$ cat src/rtl/md_pkg.sv
// md_pkg: shared types and default latencies for the multiply/divide issue controller.
package md_pkg;
   typedef enum logic [2:0] {NONE = 3'd0, MULT, MULTU, DIV, DIVU, MTHI, MTLO} md_op_e;
   typedef enum logic {IDLE = 1'b0, RUN = 1'b1} md_state_e;
   localparam int MD_MULT_LAT = 5;
   localparam int MD_DIV_LAT  = 10;
endpackage

$ cat src/rtl/md_lat_cnt.sv
// md_lat_cnt: loadable 4-bit down-counter that holds at zero.
module md_lat_cnt (
   input  logic       clk,
   input  logic       reset,
   input  logic       load,
   input  logic [3:0] load_val,
   input  logic       en,
   output logic [3:0] val,
   output logic       zero
);
   always_ff @(posedge clk)
      if (reset) val <= '0;
      else if (load) val <= load_val;
      else if (en && !zero) val <= val - 4'd1;
   assign zero = val == 4'd0;
endmodule

$ cat src/rtl/md_issue_ctrl.sv
// md_issue_ctrl: decodes E-stage MD ops into unit controls and stalls D for the unit's fixed latency.
// Optional MD_CTRL_STALL_CNT_EN adds a saturating stall_cycles counter output.
module md_issue_ctrl
   import md_pkg::*;
#(
   parameter int MULT_LAT = MD_MULT_LAT,
   parameter int DIV_LAT  = MD_DIV_LAT
) (
   input  logic       clk,
   input  logic       reset,
   input  logic       e_valid,
   input  logic [2:0] e_md_op,
   input  logic       e_flush,
   input  logic       d_md_use,
   input  logic       md_busy,
   output logic       md_start,
   output logic [1:0] md_op,
   output logic       md_sign,
   output logic       md_we,
   output logic       md_write_sel,
   output logic       stall_d,
   output logic       ctrl_busy,
   output logic       proto_err
`ifdef MD_CTRL_STALL_CNT_EN
   ,
   output logic [31:0] stall_cycles
`endif
);
   md_state_e  state, state_nxt;
   md_op_e     op;
   logic       idle, is_div, issue, viol, cnt_zero;
   logic [3:0] cnt, cnt_ld;
   md_lat_cnt u_cnt (
      .clk(clk), .reset(reset), .load(issue), .load_val(cnt_ld),
      .en(!idle), .val(cnt), .zero(cnt_zero)
   );
   always_ff @(posedge clk)
      if (reset) state <= IDLE;
      else state <= state_nxt;
   // Any MD op arriving while the unit is occupied is dropped and flagged.
   always_comb begin
      op           = md_op_e'(e_md_op);
      idle         = state == IDLE;
      is_div       = op == DIV || op == DIVU;
      viol         = e_valid && op != NONE && (!idle || md_busy);
      issue        = e_valid && !e_flush && idle && !md_busy && op inside {MULT, MULTU, DIV, DIVU};
      cnt_ld       = is_div ? 4'(DIV_LAT - 1) : 4'(MULT_LAT - 1);
      md_start     = issue;
      md_op        = {1'b0, is_div};
      md_sign      = op == MULT || op == DIV;
      md_we        = e_valid && !e_flush && idle && !md_busy && (op == MTHI || op == MTLO);
      md_write_sel = op == MTLO;
      stall_d      = d_md_use && (issue || !idle || md_busy);
      ctrl_busy    = !idle;
      state_nxt    = issue ? RUN : (!idle && cnt_zero) ? IDLE : state;
   end
   always_ff @(posedge clk)
      if (reset) proto_err <= 1'b0;
      else if (viol) proto_err <= 1'b1;
`ifdef MD_CTRL_STALL_CNT_EN
   always_ff @(posedge clk)
      if (reset) stall_cycles <= '0;
      else if (stall_d && stall_cycles != '1) stall_cycles <= stall_cycles + 32'd1;
`endif
endmodule

$ cat config.mk
export PLATFORM = ihp-sg13g2
export DESIGN_NAME = md_issue_ctrl
export DESIGN_NICKNAME = d
export VERILOG_FILES = /design/src/rtl/md_pkg.sv /design/src/rtl/md_lat_cnt.sv /design/src/rtl/md_issue_ctrl.sv
export SDC_FILE = /design/constraint.sdc
export NUM_CORES = 1
export LEC_CHECK = 0
export ABC_AREA = 1
export ABC_CLOCK_PERIOD_IN_PS = 900
export BUFFER_PORTS_ARGS = -buffer_cell sg13g2_buf_4
export CORE_AREA = 20 20 83 86
export CTS_CLUSTER_DIAMETER = 50
export DETAILED_ROUTE_END_ITERATION = 10
export DIE_AREA = 0 0 103 106
export PLACE_DENSITY = 0.41
export RECOVER_POWER = 25
export SLEW_MARGIN = 30
export SYNTH_ARGS = -nofsm -noshare
export SYNTH_HDL_FRONTEND = slang
export SYNTH_SLANG_ARGS = --single-unit
$ cat constraint.sdc
create_clock -name clk -period 0.9 [get_ports clk]
set_clock_uncertainty 0.1 [all_clocks]
set_input_delay 0.09 -clock clk [delete_from_list [all_inputs] [get_ports clk]]
set_output_delay 0.09 -clock clk [all_outputs]
set_load 0.05 [all_outputs]
==> impl_metrics.csv, run 1 <==
group,metric,value,unit
status,status,"finished with violations",
status,violations,"negative setup slack",
place,port_buffers,16,
yosys,synthesis.area,795,um2
cts,cts_max_path_buffers,2,
timing,slew_violations,0,
yosys,ys_warn_count,1,
critical_path,path_cells,"inv_2 -> nand2_2 -> nor2_2 -> nand2_2 -> inv_4 -> nor2_2 -> nor2b_2 -> buf_8",
yosys,synth_top_area_cell,"dfrbpq_1",
layout,regArea,298,um2
pwr,p_leak,159,nW
layout,finish.net_count,127,
detailed_routing,drt_wl_total,1900,um
yosys,ys.flop_type,"dfrbpq_1",
global_route,grt_pass1_vias,562,
layout,fill_cells,264,
place,gp_congestion,0.496,
global_route,grt_usage,0.0283,
critical_path,reg2reg_to,"u_cnt.val[3]",
critical_path,worstPathArrival,0.81,ns
critical_path,endpoint_kind,"output port",
floorplanning,fp-row-count,16,
critical_path,crit_slowest_cell,"dfrbpq_2",
critical_path,crit_family,"simple AND/OR/NAND/NOR gates",
floorplanning,core,0.00377,mm2
detailed_routing,drtAntennaViolNets,0,
floorplanning,ios,18,
yosys,synth_cell_type_count,18,
critical_path,cp.buffers_inverters,3,
floorplanning,die_x,103,um
yosys,syn_inst,69,
timing,slew_headroom,0.911,
yosys,yosysSeqAreaShare,0.370,
cts,htree_levels,1,
yosys,netlist.area_leader.share,0.370,
timing,finalSetupViolations,7,
floorplanning,dieArea,0.0109,mm2
timing,setup_ws,-0.0991,ns
timing,rsz0062_at_grt,"true",
cts,path_clk_slew,0.04,ns
layout,antenna_cells,0,
cts,cts_root_buf,"buf_2",
critical_path,critPathMaxFanout,3,
place,dp_worst_setup_slack,-0.0338,ns
layout,drive_gt1_frac,0.308,
layout,final_util,0.353,
pwr,vdd_drop_max,3350,uV
critical_path,regToRegSetupSlack,-0.06,ns
layout,area_growth,67.8,%
timing,tightest_slew,0.223,ns
detailed_routing,num_vias,525,
layout,design_area,0.00133,mm2
detailed_routing,wire_per_inst,16.2,um
detailed_routing,post-route-drc-count,0,
critical_path,worst-path-stages,8,
global_route,grt_max_degree,7,
layout,multi_input_area,435,um2
yosys,synthMostInstantiatedCell,"nand2_1",
critical_path,cp.required,0.71,ns
critical_path,r2r-start,"ctrl_busy",
global_route,overflow,0,
critical_path,crit_end,"stall_d",
floorplanning,initial_core_util,0.211,
critical_path,critPathLaunchType,"flip-flop",
yosys,synth_seq_cells,6,
floorplanning,die_h,106,um
min_path,hold_class,"primary input to flip-flop",
timing,hold_viol_final,0,
floorplanning,tap_cells,0,
timing,max_freq,1.00,GHz
cts,cts_sinks,6,
cts,clk_latency,0.15,ns
critical_path,critPathMaxStageDelay,0.19,ns
job,cap_violations,0,
timing,finalCritPeriodShare,1.11,
detailed_routing,vias_per_cell,4.49,
pwr,power_density,518,mW/mm2
detailed_routing,firstDrtPassIters,3,
cts,cts_tree,"built",
global_route,antenna_found_initial,0,
yosys,synthTopCellsByArea,"dfrbpq_1 37%, nand2_1 15%, nor2_1 7.3%",
timing,drv_fanout,0,
place,placed_area,0.00122,mm2
cts,cts_buffers,3,
place,dp_hpwl,1590,um
timing,fin_crit,0.999,ns
pwr,fin_total_pwr,0.000691,W
detailed_routing,drt_iter0_markers,25,
yosys,syn_area_per_cell,11.5,um2
critical_path,cp-startpoint,"ctrl_busy",
critical_path,criticalPathCategory,"flip-flop to output port",
critical_path,r2r_cells,8,
yosys,synth.top_cells.by_count,"16 x nand2_1, 9 x inv_1, 8 x nor2_1",
global_route,grt_pass1_wl,3190,um
-- worst min-delay path by stage --
stage	start	end	slack, ns	cells after the start
6_report	e_valid	proto_err	0.08	4
5_1_grt	e_valid	proto_err	0.09	4
4_1_cts	e_valid	proto_err	0.07	4
3_5_place_dp	reset	u_cnt.val[0]	0.14	2
3_3_place_gp	reset	u_cnt.val[3]	0.15	2
2_1_floorplan	reset	proto_err	0.04	1
-- state kept, by name (all words and copies together) (netlist names) --
signal / flops
u_cnt.val: 4
ctrl_busy: 1
proto_err: 1
-- logic make-up (layout without fill, tap and decap cells) --
group / Yosys count / in the layout / share of synthesized area
AND/OR/NAND/NOR: 37 / 37 / 0.381
XOR/XNOR: 1 / 1 / 0.0183
buffers and inverters: 13 / 56 / 0.0982
AO/OA/AOI/OAI: 10 / 10 / 0.114
flip-flops: 6 / 6 / 0.370
other: 2 / 7 / 0.0183
-- what timing repair did --
| action | 4_1_cts | 5_1_grt |
|---|---|---|
| setup buffers | 3 | 0 |
| hold buffers | 1 | 0 |
| resized for setup | 10 | 0 |
| pin swaps | 2 | 3 |
| hold endpoints to repair | 4 | 0 |
| setup endpoints to repair | 7 | 8 |
-- cell usage in the layout (no fill, tap or decap), types with 2 or more instances in the layout --
cell	synthesis	routed
a21oi_1	6	5
buf_1	2	24
buf_2	0	5
buf_4	0	12
buf_8	0	3
dfrbpq_1	6	4
dfrbpq_2	0	2
inv_1	9	8
inv_2	2	2
nand2_1	16	13
nand2_2	2	5
nand3_1	3	3
nor2_1	8	6
nor2_2	2	4
nor3_1	2	2
o21ai_1	4	4
tiehi	1	6
-- worst register-to-register path: stages, from the launching register on --
cell	delay (ns)
dfrbpq_2	0.19
inv_2	0.03
nand2_2	0.05
nor2_2	0.07
nand2_2	0.09
buf_2	0.11
nand2_2	0.06
nand2_1	0.06
a21oi_1	0.08
-- report_power, final --
| part | total (W) | switching [W] | internal [W] |
|---|---|---|---|
| Clock | 0.000147 | 0.0000687 | 0.0000780 |
| Sequential | 0.000377 | 0.00000327 | 0.000374 |
| Combinational | 0.000167 | 0.0000910 | 0.0000757 |
-- per-stage QoR --
| stage | hold slack (ns) | std cells | setup TNS [ns] |
|---|---|---|---|
| after global routing | 0.0860 | 117 | -1.12 |
| after floorplan | 0.0427 | 74 | -0.292 |
| after CTS | 0.0727 | 117 | -0.581 |
| final | 0.0755 | 117 | -0.441 |
| after global placement | 0.149 | 109 | -0.175 |
| after detailed placement | 0.145 | 109 | -0.109 |
-- layer usage --
layer / global-route usage / up-vias / routed length, um
Metal2: 0.0731 / 221 / 1050
Metal3: 0.0444 / 2 / 846
Metal4: 0 / 0 / 2
Metal1: - / 302 / -
Metal5: 0 / - / 0
-- cell type report --
cell class              instances  area share
repair buffers                 41       0.335
multi-input cells              48       0.327
flip-flops and latches          6       0.223
inverters                      11      0.0517
tie cells                       7      0.0381
clock buffers                   4      0.0259
No activity file was read; power rests on OpenSTA's default activity.
==> run 2, diff against run 1 <==
--- a/config.mk
+++ b/config.mk
@@ -6,7 +6,6 @@
 export NUM_CORES = 1
 export LEC_CHECK = 0
 export ABC_AREA = 1
-export ABC_CLOCK_PERIOD_IN_PS = 900
 export BUFFER_PORTS_ARGS = -buffer_cell sg13g2_buf_4
 export CORE_AREA = 20 20 83 86
 export CTS_CLUSTER_DIAMETER = 50
@@ -14,6 +13,7 @@
 export DIE_AREA = 0 0 103 106
 export PLACE_DENSITY = 0.41
 export RECOVER_POWER = 25
+export REMOVE_ABC_BUFFERS = 1
 export SLEW_MARGIN = 30
 export SYNTH_ARGS = -nofsm -noshare
 export SYNTH_HDL_FRONTEND = slang
==> impl_metrics.csv, run 2 (same netlist as run 1, synthesis figures left out) <==
group,metric,value,unit
status,status,"finished with violations",
status,violations,"negative setup slack",
layout,largest_register,"u_cnt.val",
floorplanning,tap_cells,0,
floorplanning,core,0.00377,mm2
critical_path,cp.required,0.83,ns
pwr,p_int,0.000526,W
pwr,swShare,0.232,
place,dp_hpwl,1570,um
critical_path,path_cells,"inv_2 -> nand2_2 -> nor2_2 -> nand2_2 -> buf_8 -> nand2_2 -> buf_1 -> o21ai_1 -> nor2_1",
detailed_routing,drt_wl_total,1980,um
detailed_routing,vias_per_cell,4.40,
layout,drive_gt1_frac,0.383,
timing,slew_violations,0,
cts,path_clk_slew,0.04,ns
global_route,grt_pass1_wl,3280,um
place,port_buffers,16,
detailed_routing,num_vias,528,
critical_path,cpMostUsedCell,"nand2_2",
pwr,pwr-share-seq,0.550,
global_route,grt_pass1_vias,549,
timing,fin_hold_ws,0.101,ns
layout,largest_reg_flops,4,
layout,final_util,0.374,
timing,hold_viol_final,0,
timing,fin_crit,1.03,ns
timing,setup_ws,-0.126,ns
layout,antenna_cells,0,
cts,cts_buffers,3,
timing,rsz0062_at_grt,"true",
floorplanning,die_x,103,um
pwr,power_density,486,mW/mm2
layout,design_area,0.00141,mm2
detailed_routing,drtAntennaViolNets,0,
place,placed_area,0.00123,mm2
cts,cts_root_buf,"buf_2",
timing,finalCritPeriodShare,1.14,
cts,htree_levels,1,
layout,finish.net_count,131,
timing,max_freq,0.975,GHz
layout,layout_commonest_cell,"buf_1",
detailed_routing,wire_per_inst,16.5,um
timing,slew_headroom,0.910,
global_route,grt_max_degree,7,
critical_path,crit_slowest_cell,"dfrbpq_2",
cts,cts_tree,"built",
pwr,power.switching,0.000159,W
cts,cts_sinks,6,
detailed_routing,post-route-drc-count,0,
pwr,combPwrFrac,0.269,
timing,tightest_slew,0.227,ns
critical_path,crit_family,"simple AND/OR/NAND/NOR gates",
critical_path,critPathMaxStageDelay,0.19,ns
global_route,antenna_found_initial,0,
critical_path,endpoint_kind,"flip-flop",
cts,cts_max_path_buffers,2,
critical_path,worst-path-stages,9,
cts,clk_latency,0.14,ns
place,dp_cells,113,
floorplanning,ios,18,
min_path,whs_path_depth,4,
pwr,vdd_drop_max,3600,uV
timing,tns,-0.767,ns
pwr,p_leak,155,nW
pwr,p_clk_frac,0.181,
timing,finalSetupViolations,8,
critical_path,critPathLaunchType,"flip-flop",
layout,area_growth,77.6,%
critical_path,critPathMaxFanout,5,
critical_path,r2r_cells,9,
floorplanning,dieArea,0.0109,mm2
job,cap_violations,0,
critical_path,criticalPathCategory,"flip-flop to flip-flop",
global_route,overflow,0,
critical_path,worstPathArrival,0.95,ns
place,gp_congestion,0.507,
floorplanning,fp-row-count,16,
floorplanning,initial_core_util,0.211,
layout,instances_no_fill,120,
detailed_routing,firstDrtPassIters,4,
detailed_routing,drt_iter0_markers,21,
global_route,grt_usage,0.0276,
floorplanning,die_h,106,um
min_path,hold_class,"primary input to flip-flop",
layout,most-common-layout-cells,"22 x buf_1, 11 x buf_4, 9 x nand2_2, 9 x nand2_1, 9 x buf_2",
timing,drv_fanout,0,
critical_path,cp.buffers_inverters,3,
## run 2: cell count changes in the layout (fill, tap and decap cells not counted)
cell / previous run / this run
buf_2: 5 / 9
nand2_1: 13 / 9
nand2_2: 5 / 9
a21oi_1: 5 / 3
a21oi_2: 1 / 3
buf_1: 24 / 22
buf_8: 3 / 5
buf_4: 12 / 11
dfrbpq_1: 4 / 5
dfrbpq_2: 2 / 1
## run 2: through the flow
step | setup WS, ns | total power, W
after global placement | -0.0613 | 0.000540
after detailed placement | -0.0731 | 0.000539
after global routing | -0.201 | 0.000721
after CTS | -0.107 | 0.000679
after floorplan | -0.419 | 0.000460
final | -0.126 | 0.000685
## run 2: repair_timing
action	4_1_cts	5_1_grt
hold endpoints to repair	3	3
gates resized for setup	13	13
setup buffers	4	1
setup endpoints to repair	8	9
pin swaps	4	2
## run 2: power groups by stage
stage	Combinational [W]	Clock, W	Sequential [W]
floorplan	0.0000714	0	0.000389
global placement	0.000158	0	0.000381
CTS	0.000170	0.000132	0.000377
detailed placement	0.000157	0	0.000381
finish	0.000184	0.000124	0.000377
global route	0.000201	0.000142	0.000377
## run 2: worst reg2reg max path: cells and delay by family, from the launching register on
family / cells / stage delay, ns
flops: 1 / 0.19
simple gates: 5 / 0.35
buf+inv: 3 / 0.21
compound gates: 1 / 0.06
## run 2: area by class of cell
cell class	instances	area [um2]
timing repair buffer	45	508
inverter	11	68.9
clock buffer	3	27.2
tie	7	50.8
fill	264	2360
sequential	6	296
multi-input combinational	48	461
## run 2: worst paths after layout
kind	start	end	slack (ns)
setup reg to reg	ctrl_busy	u_cnt.val[2]	-0.13
hold reg to reg	proto_err	proto_err	0.19
hold / removal	e_valid	proto_err	0.10
setup / recovery	ctrl_busy	u_cnt.val[2]	-0.13
## run 2: per-layer routing
layer,vias up,wire length [um],GRT usage
Metal5,-,0,0
Metal3,4,815,0.0408
Metal1,310,-,-
Metal4,0,10,0
Metal2,214,1150,0.0745
